--- src/rtl/max_unpooling_layer.sv ---
// Streaming 2x2 stride-2 max-unpooling: places each pooled value at its argmax
// position in a 28x28 raster per channel. Define UNPOOL_NEAREST_EN for nearest-neighbour upsampling.
module max_unpooling_layer #(
   parameter int INPUT_CHANNELS   = 4,
   parameter int FEATURE_BITWIDTH = 8,
   parameter int POOLED_WIDTH     = 14,
   parameter int POOLED_HEIGHT    = 14,
   parameter int OUTPUT_WIDTH     = 2 * POOLED_WIDTH,
   parameter int OUTPUT_HEIGHT    = 2 * POOLED_HEIGHT
) (
   input  logic                        clk,
   input  logic                        rst_n,
   input  logic                        soft_rst,
   input  logic                        in_valid,
   output logic                        in_ready,
   input  logic [FEATURE_BITWIDTH-1:0] in_data,
   input  logic [1:0]                  in_idx,
   output logic                        out_valid,
   input  logic                        out_ready,
   output logic [FEATURE_BITWIDTH-1:0] out_data,
   output logic                        out_last
);

   localparam int PX_W = $clog2(OUTPUT_WIDTH);
   localparam int PY_W = (POOLED_HEIGHT > 1) ? $clog2(POOLED_HEIGHT) : 1;
   localparam int CH_W = (INPUT_CHANNELS > 1) ? $clog2(INPUT_CHANNELS) : 1;
   localparam logic [PX_W-1:0] PX_MAX = PX_W'(OUTPUT_WIDTH - 1);
   localparam logic [PY_W-1:0] PY_MAX = PY_W'(OUTPUT_HEIGHT / 2 - 1);
   localparam logic [CH_W-1:0] CH_MAX = CH_W'(INPUT_CHANNELS - 1);

   typedef enum logic [1:0] {
      TOP_FETCH = 2'd0,
      TOP_ODD   = 2'd1,
      BOT       = 2'd2
   } state_t;

   state_t                      state_q, state_d;
   logic [PX_W-1:0]             px_q, px_d;
   logic [PY_W-1:0]             py_q, py_d;
   logic [CH_W-1:0]             ch_q, ch_d;
   logic [FEATURE_BITWIDTH-1:0] hold_val_q, hold_val_d;
   logic [1:0]                  hold_idx_q, hold_idx_d;
   logic                        out_valid_q, out_valid_d;
   logic [FEATURE_BITWIDTH-1:0] out_data_q, out_data_d;
   logic                        out_last_q, out_last_d;

   logic [FEATURE_BITWIDTH+1:0] line_buf_q [POOLED_WIDTH];
   logic [PX_W-2:0]             buf_addr_s;
   logic [FEATURE_BITWIDTH+1:0] buf_rd_s;
   logic                        buf_we_s;
   logic                        load_en_s;
   logic                        in_ready_s;

   // Value seen at window position pos given the stored argmax index.
   function automatic logic [FEATURE_BITWIDTH-1:0] place(
      input logic [FEATURE_BITWIDTH-1:0] val,
      input logic [1:0]                  idx,
      input logic [1:0]                  pos
   );
`ifdef UNPOOL_NEAREST_EN
      place = (idx == pos || 1'b1) ? val : {FEATURE_BITWIDTH{1'b0}};
`else
      if (idx == pos) begin
         place = val;
      end else begin
         place = {FEATURE_BITWIDTH{1'b0}};
      end
`endif
   endfunction

   assign buf_addr_s = px_q[PX_W-1:1];
   assign buf_rd_s   = line_buf_q[buf_addr_s];
   assign load_en_s  = !out_valid_q || out_ready;
   assign in_ready_s = (state_q == TOP_FETCH) && load_en_s;

   // Next-state, counter and output-register computation.
   always_comb begin
      state_d     = state_q;
      px_d        = px_q;
      py_d        = py_q;
      ch_d        = ch_q;
      hold_val_d  = hold_val_q;
      hold_idx_d  = hold_idx_q;
      out_valid_d = out_valid_q;
      out_data_d  = out_data_q;
      out_last_d  = out_last_q;
      buf_we_s    = 1'b0;

      // A firing pixel leaves the register unless a new one replaces it below.
      if (out_valid_q && out_ready) begin
         out_valid_d = 1'b0;
      end else begin
         out_valid_d = out_valid_q;
      end

      case (state_q)
         TOP_FETCH: begin
            if (in_valid && in_ready_s) begin
               hold_val_d  = in_data;
               hold_idx_d  = in_idx;
               buf_we_s    = 1'b1;
               out_valid_d = 1'b1;
               out_data_d  = place(in_data, in_idx, 2'd0);
               out_last_d  = 1'b0;
               px_d        = px_q + PX_W'(1);
               state_d     = TOP_ODD;
            end else begin
               state_d = TOP_FETCH;
            end
         end
         TOP_ODD: begin
            if (load_en_s) begin
               out_valid_d = 1'b1;
               out_data_d  = place(hold_val_q, hold_idx_q, 2'd1);
               out_last_d  = 1'b0;
               if (px_q == PX_MAX) begin
                  px_d    = {PX_W{1'b0}};
                  state_d = BOT;
               end else begin
                  px_d    = px_q + PX_W'(1);
                  state_d = TOP_FETCH;
               end
            end else begin
               state_d = TOP_ODD;
            end
         end
         BOT: begin
            if (load_en_s) begin
               out_valid_d = 1'b1;
               out_data_d  = place(buf_rd_s[FEATURE_BITWIDTH+1:2], buf_rd_s[1:0],
                                   px_q[0] ? 2'd3 : 2'd2);
               out_last_d  = (px_q == PX_MAX) && (py_q == PY_MAX) && (ch_q == CH_MAX);
               if (px_q == PX_MAX) begin
                  px_d    = {PX_W{1'b0}};
                  state_d = TOP_FETCH;
                  if (py_q == PY_MAX) begin
                     py_d = {PY_W{1'b0}};
                     ch_d = (ch_q == CH_MAX) ? {CH_W{1'b0}} : ch_q + CH_W'(1);
                  end else begin
                     py_d = py_q + PY_W'(1);
                  end
               end else begin
                  px_d    = px_q + PX_W'(1);
                  state_d = BOT;
               end
            end else begin
               state_d = BOT;
            end
         end
         default: begin
            state_d = TOP_FETCH;
         end
      endcase
   end

   // State, counters and output register with async and synchronous clear.
   always_ff @(posedge clk or negedge rst_n) begin
      if (!rst_n) begin
         state_q     <= TOP_FETCH;
         px_q        <= {PX_W{1'b0}};
         py_q        <= {PY_W{1'b0}};
         ch_q        <= {CH_W{1'b0}};
         hold_val_q  <= {FEATURE_BITWIDTH{1'b0}};
         hold_idx_q  <= 2'd0;
         out_valid_q <= 1'b0;
         out_data_q  <= {FEATURE_BITWIDTH{1'b0}};
         out_last_q  <= 1'b0;
      end else if (soft_rst) begin
         state_q     <= TOP_FETCH;
         px_q        <= {PX_W{1'b0}};
         py_q        <= {PY_W{1'b0}};
         ch_q        <= {CH_W{1'b0}};
         hold_val_q  <= {FEATURE_BITWIDTH{1'b0}};
         hold_idx_q  <= 2'd0;
         out_valid_q <= 1'b0;
         out_data_q  <= {FEATURE_BITWIDTH{1'b0}};
         out_last_q  <= 1'b0;
      end else begin
         state_q     <= state_d;
         px_q        <= px_d;
         py_q        <= py_d;
         ch_q        <= ch_d;
         hold_val_q  <= hold_val_d;
         hold_idx_q  <= hold_idx_d;
         out_valid_q <= out_valid_d;
         out_data_q  <= out_data_d;
         out_last_q  <= out_last_d;
      end
   end

   // Top-row line buffer; contents need no reset.
   always_ff @(posedge clk) begin
      if (buf_we_s) begin
         line_buf_q[buf_addr_s] <= {in_data, in_idx};
      end
   end

   assign in_ready  = in_ready_s;
   assign out_valid = out_valid_q;
   assign out_data  = out_data_q;
   assign out_last  = out_last_q;

endmodule

--- config.mk ---
export PLATFORM = ihp-sg13g2
export DESIGN_NAME = max_unpooling_layer
export DESIGN_NICKNAME = d
export VERILOG_FILES = /design/src/rtl/max_unpooling_layer.sv
export SDC_FILE = /design/constraint.sdc
export NUM_CORES = 1
export LEC_CHECK = 0
export BUFFER_PORTS_ARGS = -buffer_cell sg13g2_buf_1
export CAP_MARGIN = 20
export CORE_ASPECT_RATIO = 0.8
export CORE_MARGIN = 35
export CORE_UTILIZATION = 35
export CTS_BUF_LIST = sg13g2_buf_4 sg13g2_buf_8
export DETAILED_ROUTE_END_ITERATION = 8
export MAX_ROUTING_LAYER = Metal4
export PLACE_DENSITY_LB_ADDON = 0.2
export REMOVE_ABC_BUFFERS = 1
export SYNTH_ARGS = -nofsm -noshare
export SYNTH_HDL_FRONTEND = slang
export SYNTH_SLANG_ARGS = --single-unit
--- constraint.sdc ---
create_clock -name clk -period 2.8 [get_ports clk]
set_input_delay 0.56 -clock clk [delete_from_list [all_inputs] [get_ports clk]]
set_output_delay 0.56 -clock clk [all_outputs]
set_load 0.05 [all_outputs]
==> summary.md, run 1 <==
| Metric | Value |
|---|---|
| FMAX | `~0.5 GHz` |
| Vias/cell | `between 5 and 6` |
| CP arrival | `2.15 ns` |
| Post-Syn Area per Cell | `22.7 um^2` |
| Die area | `around 78000 um^2` |
| Sequential share of the synthesized area | `55.0%` |
| Root cell of the clock tree | `buf_8` |
| Port Buffers | `25` |
| Max-Cap Viols | `0` |
| FILL cells | `around 2500` |
| Initial Util | `36.2%` |
| Yosys warnings | `1` |
| Clock period minus worst slack | `1.96 ns` |
| DR WL Metal4 | `176 um` |
| Slew Viols, Final | `0` |
| Area delta synth->final | `15.0%` |
| Top fanout value on the critical path | `7` |
| Initial antenna violation count | `0` |
| DRC | `0` |
| Multi-input logic area | `between 6000 and 7000 um^2` |
| Total gr overflow | `0` |
| Number of DRC markers in iteration 0 | `roughly 160` |
| Power density over the cells | `365 nW/um^2` |
| Post-Route WL | `28.3 mm` |
| Unrepaired setup endpoints after global routing | `no` |
| Vias in the first global route | `6174` |
| Setup CP Type | `in2reg` |
| Outcome | `finished with violations` |
| Core Region | `between 40000 and 50000 um^2` |
| CTS clk-pin slew, worst paths | `0.03 ns` |
| Core Rows | `48` |
| Leak | `1640 nW` |
| Failing checks | `fanout limit` |
| Register area | `about 8500 um^2` |
| Skew final | `0.00616 ns` |
| Wire per inst | `between 30 and 40 um` |
| Die width | `about 300 um` |
| Finished Core Util | `41.7%` |
| Fin crit share | `70.1%` |
| Cell Area, Synth | `approximately 15000 um^2` |
| CTS tree | `built` |
| Hold WC Path Type | `reg2reg` |
| Total CTS buffers | `49` |
| Routed vias | `5477` |
| Clk Latency, worst-skew pair | `between 0.3 and 0.4 ns` |
| Slew HR | `81.4%` |
| Final #Nets | `between 900 and 1000` |
| Detail Route Antenna Nets | `0` |
| Metal2 WL | `13.3 mm` |
| Die H | `258 um` |
| Synthesized flop and latch total | `173` |
| # clock sinks | `173` |
| TritonRoute pass-1 iters | `5` |
| Clk buf depth | `3` |
| Synthesized netlist cell count | `680` |
| Total track usage | `~6.6%` |
| Pins over their fanout limit | `1` |
| Share of cells above drive strength 1 | `6.43%` |
| Antenna Cells | `0` |
| IO Pins | `26` |
| N_taps | `0` |
| Final Hold Fails | `0` |
| DP HPWL | `21.1 mm` |
| Placed Area | `~16000 um^2` |
| CTS H-tree lvls | `5` |
| Routed Metal3 length | `14.8 mm` |
| Setup Buffers After CTS | `0` |
| Post-route setup TNS | `0 ns` |
| Startpoint types | `input port` |
| Synth cell types | `35` |
| # setup viols final | `0` |
| Cts hold-fix bufs | `0` |
| First-pass GRT wire length | `42.9 mm` |
| Post-route cell area | `17700 um^2` |
| PostCTS Resize Cnt | `0` |
| Largest net degree at the start of global routing | `17` |
| Worst EP required | `2.99 ns` |
| Worst IR Drop VDD | `roughly 4.2 mV` |
| Slew @ Worst Pin | `roughly 0.47 ns` |
| RePlAce Congestion | `between 0.5 and 0.6` |
| Crit. End Element | `flip-flop` |
[synth_stat cells]
cell type,instances,area share [%]
tiehi,1,0.047
mux4_1,21,5.2
nand3_1,37,2.2
buf_4,8,0.75
and2_2,1,0.071
and3_1,2,0.16
a22oi_1,16,1.1
buf_1,39,1.8
a221oi_1,9,0.85
and4_1,1,0.094
or2_1,2,0.12
o21ai_1,5,0.29
a21o_1,2,0.16
nand3b_1,2,0.16
nor2_2,1,0.071
buf_2,20,1.2
dfrbpq_1,173,55
nor4_1,2,0.14
nand2b_1,8,0.47
nor2b_1,6,0.35
a21oi_1,17,1.0
or3_1,9,0.74
nor2_1,16,0.75
and2_1,4,0.24
mux2_1,171,20
buf_8,1,0.15
nand4_1,10,0.71
xor2_1,4,0.38
buf_16,2,0.59
nor3_1,33,1.9
nor3_2,2,0.21
nand2_1,35,1.6
xnor2_1,3,0.28
inv_1,14,0.49
nor4_2,3,0.42
[cells in the final DEF (no fill, tap or decap), types with 17 or more instances in the layout]
cell type,Yosys,final
dfrbpq_1,173,173
mux2_1,171,171
tiehi,1,140
buf_1,39,103
buf_8,1,49
nand3_1,37,37
nand2_1,35,35
nor3_1,33,33
inv_1,14,27
mux4_1,21,21
a21oi_1,17,17
[area by class of cell]
cell class	instances	share of cell area, %
sequential	173	47.8
tie	140	5.73
multi-input combinational	422	34.7
inverter	14	0.430
clock inverter	13	0.399
clock buffer	49	6.52
timing repair buffer	106	4.37
[per-layer routing]
metal / up-vias / part of all wire, % / GRT usage [%]
Metal3: 52 / 52 / 9.33
Metal4: 0 / 0.62 / 0
Metal1: 2933 / - / -
Metal2: 2492 / 47 / 9.79
Metal5: - / 0 / -
[registers in the layout (all words and copies together), names as in the netlist]
name and flops:
line_buf_q 140, hold_idx_q 2, ch_q 2, out_data 8, out_valid 1, out_last 1
hold_val_q 8, px_q 5, state_q 2, py_q 4
[final timing paths]
kind	from	endpoint	slack, ns	cells after the start
max in group asynchronous	rst_n	out_data[0]$_DFFE_PN0P_	1.68	3
min in group asynchronous	rst_n	py_q[3]$_DFFE_PN0P_	0.53	1
max	out_ready	line_buf_q[7][8]$_DFFE_PP_	0.84	9
min reg2reg	out_last$_DFFE_PN0P_	out_last$_DFFE_PN0P_	0.29	2
min	out_last$_DFFE_PN0P_	out_last$_DFFE_PN0P_	0.29	2
max reg2reg	state_q[1]$_DFF_PN0_	line_buf_q[7][8]$_DFFE_PP_	0.85	8
[critical path, stage by stage]
cell	delay, ns
buf_1	0.06
nor2b_1	0.10
nor2_1	0.11
nand2_1	0.19
buf_1	0.18
buf_1	0.14
nor3_1	0.37
buf_2	0.25
mux2_1	0.18
[where the power goes]
group | internal (W) | switching, W
logic | 0.000332 | 0.000281
registers | 0.00371 | 0.000102
clock network | 0.00129 | 0.000746
[stage by stage]
stage	std cells	power (W)	hold slack, ns	setup WS (ns)
after floorplan	749	0.00427	0.271	0.109
after global placement	855	0.00445	0.279	0.614
after detailed placement	855	0.00445	0.277	0.575
after CTS	917	0.00650	0.285	0.881
after global routing	917	0.00669	0.304	0.706
final	917	0.00646	0.286	0.838
[kinds of logic after synthesis]
logic type	synth area share (%)
XOR/XNOR	0.660
multiplexers	25.3
AND/OR/NAND/NOR	10.5
buffers and inverters	5.01
flip-flops	55.0
other	0.0471
AO/OA/AOI/OAI	3.44
(Power assumes the default switching activity.)
==> inputs of run 2 (changes only) <==
==> constraint.sdc (replaced) <==
create_clock -name clk -period 1.9 [get_ports clk]
set_input_delay 0.38 -clock clk [delete_from_list [all_inputs] [get_ports clk]]
set_output_delay 0.38 -clock clk [all_outputs]
set_load 0.05 [all_outputs]
==> run 2 against run 1 <==
Combinational power up 55%; worst hold slack worse by 0.0059 ns; highest routed layer unchanged; non-clock buffer count grew 19; worst setup slack worse by 0.52 ns; first-iteration DRC count increased by 30%; sequential cell count is the same; sequential share of layout area is 0.73 points lower; design area increased by 1.6%; die area stayed put; the run still ends with fanout limit unresolved; via count grew 1.3%; register-to-register slack lost 0.53 ns; core utilization increased by 0.65 points.
==> summary.md, run 2 (synthesis gave the netlist of run 1 again) <==
| Metric | Value |
|---|---|
| Outcome | `finished with violations` |
| Failing checks | `fanout limit` |
| Die area | `78500 um^2` |
| Hold Startpoint | `out_last$_DFFE_PN0P_` |
| First-pass GRT wire length | `between 40 and 50 mm` |
| Unrepaired setup endpoints after global routing | `no` |
| Startpoint types | `flip-flop` |
| Vias in the first global route | `6230` |
| Number of DRC markers in iteration 0 | `about 200` |
| Largest net degree at the start of global routing | `17` |
| N_taps | `0` |
| Post-route cell area | `18000 um^2` |
| DP HPWL | `21.7 mm` |
| Slew HR | `between 80% and 90%` |
| Worst r2r dst | `line_buf_q[12][8]$_DFFE_PP_` |
| Share of cells above drive strength 1 | `8.23%` |
| CTS tree | `built` |
| TritonRoute pass-1 iters | `4` |
| Hold Crit Depth | `2` |
| Initial antenna violation count | `0` |
| Post-Route WL | `slightly below 30 mm` |
| Worst hold endpoint | `out_last$_DFFE_PN0P_` |
| FILL cells | `2533` |
| PostCTS Resize Cnt | `0` |
| Largest reg by FF count | `line_buf_q` |
| Clk buf depth | `3` |
| Placed Area | `16800 um^2` |
| Fin crit share | `approximately 83%` |
| Slew @ Worst Pin | `0.377 ns` |
| Most frequent cells in the layout | `173 x dfrbpq_1, 171 x mux2_1, 140 x tiehi` |
| Crit-path max cell delay | `between 0.2 and 0.3 ns` |
| Total CTS buffers | `49` |
| Port Buffers | `25` |
| IO Pins | `26` |
| Worst slack at placement | `between 0.1 and 0.15 ns` |
| Multi-input logic area | `6150 um^2` |
| DRC | `0` |
| Max-Cap Viols | `0` |
| Root cell of the clock tree | `buf_8` |
| Final Hold Fails | `0` |
| # clock sinks | `roughly 170` |
| # setup viols final | `0` |
| Power density over the cells | `533 nW/um^2` |
| Die width | `305 um` |
| Setup Buffers After CTS | `0` |
| PnR worst setup slack | `0.321 ns` |
| Slew Viols, Final | `0` |
| FMAX | `0.633 GHz` |
| Vias/cell | `5.93` |
| Max reg flops | `140` |
| Worst EP required | `about 2.1 ns` |
| Hold WC Path Type | `reg2reg` |
| CTS H-tree lvls | `5` |
| Leak | `1630 nW` |
| Clk Latency, worst-skew pair | `0.31 ns` |
| Antenna Cells | `0` |
| Register area | `about 8500 um^2` |
| Total track usage | `6.82%` |
| R2r startpoint | `state_q[0]$_DFF_PN0_` |
| Most common cell after layout, fill and taps aside | `dfrbpq_1` |
| Detail Route Antenna Nets | `0` |
| Die H | `approximately 260 um` |
| Wire per inst | `~31 um` |
| Cts hold-fix bufs | `0` |
| RePlAce Congestion | `0.586` |
| Skew final | `between 0.01 and 0.015 ns` |
| Initial Util | `36.2%` |
| Top fanout value on the critical path | `7` |
| Routed vias | `5548` |
| CP arrival | `between 1.5 and 2 ns` |
| Final #Nets | `940` |
| Worst path cell trace | `or2_1, nor2_1, nand2_1, buf_2, nor4_1, buf_1, mux2_1` |
| Core Rows | `48` |
| Post-route setup TNS | `0 ns` |
| Cells on worst reg2reg path | `7` |
| Slowest-stage cell, CP | `nand2_1` |
| Area delta synth->final | `16.8%` |
| Setup CP Type | `reg2reg` |
| CTS clk-pin slew, worst paths | `0.03 ns` |
| Core Region | `42500 um^2` |
| R2R Setup Slk | `0.32 ns` |
| Worst IR Drop VDD | `about 11 mV` |
| Crit. End Element | `flip-flop` |
| Fin Hold WS | `0.280 ns` |
| Pins over their fanout limit | `1` |
| Clock period minus worst slack | `1.58 ns` |
| Total gr overflow | `0` |
run 2: cell count changes in the layout (fill, tap and decap cells not counted):
cell	change
buf_2	+7
buf_8	+5
buf_4	+6
buf_1	+1
run 2: metal layers:
metal,GRT usage (%),up-vias,wire length [um]
Metal1,-,2979,-
Metal2,10.4,2517,13800
Metal3,9.40,52,15000
Metal4,0,0,203
Metal5,-,-,0
run 2: cell type report:
class,instances,share of cell area [%]
clock buffers,49,6.42
flip-flops and latches,173,47.1
multi-input cells,422,34.2
tie cells,140,5.65
repair buffers,125,5.84
clock inverters,13,0.393
inverters,14,0.423
run 2: report_power, final:
part	switching (W)	internal, W	total (W)
sequential	0.000140	0.00546	0.00560
combinational	0.000445	0.000507	0.000952
clock	0.00113	0.00191	0.00304
run 2: per-stage QoR:
step | total power [W] | std cells | util (%)
global route | 0.00993 | 936 | 42.3
global placement | 0.00659 | 874 | 39.5
CTS | 0.00964 | 936 | 42.3
floorplan | 0.00629 | 749 | -
detailed placement | 0.00660 | 874 | 39.5
finish | 0.00959 | 936 | 42.3
run 2: worst max path at each step:
stage | startpoint | to | slack [ns] | cells past startpoint
global placement | in_valid | line_buf_q[2][2]$_DFFE_PP_ | 0.12 | 7
global route | state_q[1]$_DFF_PN0_ | line_buf_q[2][3]$_DFFE_PP_ | 0.17 | 6
CTS | state_q[1]$_DFF_PN0_ | line_buf_q[12][8]$_DFFE_PP_ | 0.31 | 7
floorplan | out_ready | line_buf_q[4][0]$_DFFE_PP_ | -0.61 | 5
finish | state_q[0]$_DFF_PN0_ | line_buf_q[12][8]$_DFFE_PP_ | 0.32 | 7
detailed placement | in_valid | line_buf_q[0][5]$_DFFE_PP_ | 0.14 | 7
run 2: worst max-delay path: cells and delay by family, from the launching register on:
family                 cells  cell delay (ns)
buffers and inverters      2             0.42
flip-flops                 1             0.18
multiplexers               1             0.20
AND/OR/NAND/NOR            4             0.66
==> inputs of run 3 (changes only) <==
--- a/config.mk
+++ b/config.mk
@@ -5,6 +5,7 @@
 export SDC_FILE = /design/constraint.sdc
 export NUM_CORES = 1
 export LEC_CHECK = 0
+export ABC_AREA = 1
 export BUFFER_PORTS_ARGS = -buffer_cell sg13g2_buf_1
 export CAP_MARGIN = 20
 export CORE_ASPECT_RATIO = 0.8
==> constraint.sdc (replaced) <==
create_clock -name clk -period 1.5 [get_ports clk]
set_input_delay 0.3 -clock clk [delete_from_list [all_inputs] [get_ports clk]]
set_output_delay 0.3 -clock clk [all_outputs]
set_load 0.05 [all_outputs]
==> run 3 against run 2 <==
The flow still finishes with violations (fanout limit); count of clock-buffer cells in the layout unchanged; sequential cell count unchanged; critical path depth increased by 5; power increased by 35%; core utilization increased by 1.1 points; sequential share of layout area increased by 1.1 points; combinational power increased by 76%; synthesized cell count increased by 29%; clock power increased by 26%; maximum frequency increased by 14%; final cell count increased by 24%.
==> summary.md, run 3 <==
| Metric | Value |
|---|---|
| Total CTS buffers | `49` |
| IO Pins | `26` |
| Slowest-stage cell, CP | `dfrbpq_2` |
| Cell Area, Synth | `approximately 15000 um^2` |
| Largest net degree at the start of global routing | `17` |
| Int Power | `0.0103 W` |
| N_taps | `0` |
| Area delta synth->final | `20.6%` |
| Slew Viols, Final | `0` |
| Most frequent cells in the layout | `235 x nand2_1, 171 x dfrbpq_1, 161 x o21ai_1` |
| Final Hold Fails | `0` |
| Port Buffers | `25` |
| Clk Latency, worst-skew pair | `between 0.3 and 0.4 ns` |
| # setup viols final | `0` |
| Net switching power | `0.00270 W` |
| Die H | `253 um` |
| Leak | `around 1500 nW` |
| Core Region | `40500 um^2` |
| Pins over their fanout limit | `1` |
| Slew @ Worst Pin | `around 0.33 ns` |
| TritonRoute pass-1 iters | `5` |
| Worst slack at placement | `-0.0307 ns` |
| CTS clk-pin slew, worst paths | `around 0.03 ns` |
| Setup CP Type | `reg2reg` |
| Synth cell types | `28` |
| CTS tree | `built` |
| Most common cell after layout, fill and taps aside | `nand2_1` |
| Largest reg by FF count | `line_buf_q` |
| Yosys warnings | `1` |
| PnR worst setup slack | `0.112 ns` |
| # clock sinks | `approximately 170` |
| Total track usage | `just over 7%` |
| Synthesized flop and latch total | `173` |
| Initial antenna violation count | `0` |
| Placed Area | `16300 um^2` |
| Worst IR Drop VDD | `about 22 mV` |
| Fin crit share | `92.6%` |
| Seq pwr share | `57.6%` |
| Failing checks | `fanout limit` |
| Crit path buf inv count | `3` |
| Top delay family on crit path | `simple AND/OR/NAND/NOR gates` |
| Overall power | `0.0130 W` |
| Area share of the largest cell type after synthesis | `58.1%` |
| Core Rows | `47` |
| Outcome | `finished with violations` |
| FILL cells | `2494` |
| RePlAce Congestion | `a little under 0.6` |
| Vias in the first global route | `6881` |
| Cts hold-fix bufs | `0` |
| FMAX | `roughly 0.72 GHz` |
| CTS H-tree lvls | `5` |
| Initial Util | `36.0%` |
| Post-Route WL | `29.9 mm` |
| Gate power share | `around an eighth` |
| DP HPWL | `roughly 23 mm` |
| Crit-path max cell delay | `0.22 ns` |
| Startpoint types | `flip-flop` |
| Top area cells in the synthesized netlist | `dfrbpq_1 58%, nand2_1 12%, o21ai_1 10%` |
| Routed vias | `6572` |
| CP arrival | `1.58 ns` |
| Power density over the cells | `between 700 and 800 nW/um^2` |
| Number of DRC markers in iteration 0 | `269` |
| Clk buf depth | `3` |
| Unrepaired setup endpoints after global routing | `yes` |
| Switching portion of total power | `20.8%` |
| Clock power share | `29.5%` |
| Sequential share of the synthesized area | `58.1%` |
| Cell mode on critical path | `nand2_1` |
| Slew HR | `86.8%` |
| Total gr overflow | `0` |
| First-pass GRT wire length | `45.9 mm` |
| Top fanout value on the critical path | `8` |
| Crit. End Element | `flip-flop` |
| Synthesized netlist cell count | `874` |
| Post-Syn Area per Cell | `16.7 um^2` |
| Clock period minus worst slack | `1.39 ns` |
| Vias/cell | `5.69` |
| Hold WC Path Type | `in2reg` |
| Wire per inst | `around 26 um` |
| Max-Cap Viols | `0` |
| DRC | `0` |
| Root cell of the clock tree | `buf_8` |
| Max reg flops | `140` |
| Count leader, synth | `nand2_1` |
| Final #Nets | `1160` |
| Commonest cells in the netlist | `236 x nand2_1, 173 x dfrbpq_1, 161 x o21ai_1` |
| Worst path cell trace | `nor2_2, buf_4, buf_1, a22oi_1, a21oi_2, buf_2, a21oi_1, nand2_1, nand3_1, nand2_1, nand2_1, nand2_1` |
| Multi-input logic area | `5210 um^2` |
| Main flop type after synthesis | `dfrbpq_1` |
| Register area | `8480 um^2` |
| Die width | `298 um` |
| Skew final | `0.00586 ns` |
| Detail Route Antenna Nets | `0` |
| Share of cells above drive strength 1 | `12.5%` |
| Worst EP required | `1.69 ns` |
| Area leader, netlist | `dfrbpq_1` |
| Post-route cell area | `17600 um^2` |
| Antenna Cells | `0` |
| Die area | `about 75000 um^2` |
run 3: changes by cell type in the layout (fill, tap and decap cells not counted), moves of 21 or more:
cell,delta
a21oi_1,+22
a22oi_1,+44
buf_1,-23
mux2_1,-163
mux4_1,-21
nand2_1,+200
nor3_1,-28
o21ai_1,+156
run 3: cell families (layout without fill, tap and decap cells):
kind of cell           after synthesis  in the layout  share of synthesized area [%]
AND/OR/NAND/NOR                    327            327                           17.3
AO/OA/AOI/OAI                      265            265                           17.4
flip-flops                         173            173                           58.1
buffers and inverters              100            243                           6.12
multiplexers                         8              8                          0.996
other                                1            140                         0.0498
run 3: power groups by stage:
stage	logic [W]	clock network, W	registers, W
floorplan	0.000951	0	0.00747
global placement	0.00162	0	0.00752
detailed placement	0.00163	0	0.00752
CTS	0.00166	0.00387	0.00747
global route	0.00189	0.00409	0.00753
finish	0.00168	0.00382	0.00748
run 3: timing repair:
action	4_1_cts	5_1_grt
pin swaps	1	3
gates cloned	0	0
endpoints found under the setup margin	2	14
setup buffers	1	1
resized for setup	1	9
run 3: routing by layer:
| metal | track usage, % | wire length [um] | up-vias |
|---|---|---|---|
| Metal1 | - | - | 3509 |
| Metal2 | 10.6 | 13400 | 2954 |
| Metal3 | 10.2 | 15800 | 109 |
| Metal4 | 0.0609 | 623 | 0 |
| Metal5 | - | 0 | - |
run 3: cell type report:
cell class              instances  share of cell area, %
flip-flops and latches        173                   48.2
multi-input cells             600                   29.7
repair buffers                139                   7.91
clock buffers                  49                   6.57
tie cells                     140                   5.78
inverters                      42                   1.45
clock inverters                13                  0.402
run 3: final timing paths:
kind                                       startpoint                         end  slack [ns]  depth (start not counted)
min reg2reg                line_buf_q[5][3]$_DFFE_PP_  line_buf_q[5][3]$_DFFE_PP_        0.29                          2
max                               px_q[1]$_DFFE_PN0P_     out_data[2]$_DFFE_PN0P_        0.11                         12
min                                          soft_rst         out_valid$_DFF_PN0_        0.21                          2
max reg2reg                       px_q[1]$_DFFE_PN0P_     out_data[2]$_DFFE_PN0P_        0.11                         12
max in group asynchronous                       rst_n         ch_q[1]$_DFFE_PN0P_        0.86                          2
min in group asynchronous                       rst_n   hold_val_q[1]$_DFFE_PN0P_        0.33                          1
run 3: stage by stage:
stage	util, %	hold WS (ns)	std cells	setup TNS, ns
global placement	40.2	0.276	1092	-0.0339
detailed placement	40.2	0.281	1092	-0.161
finish	43.4	0.215	1156	0
floorplan	-	0.266	955	-7.37
global route	43.4	0.204	1156	-0.0645
CTS	43.3	0.194	1155	0
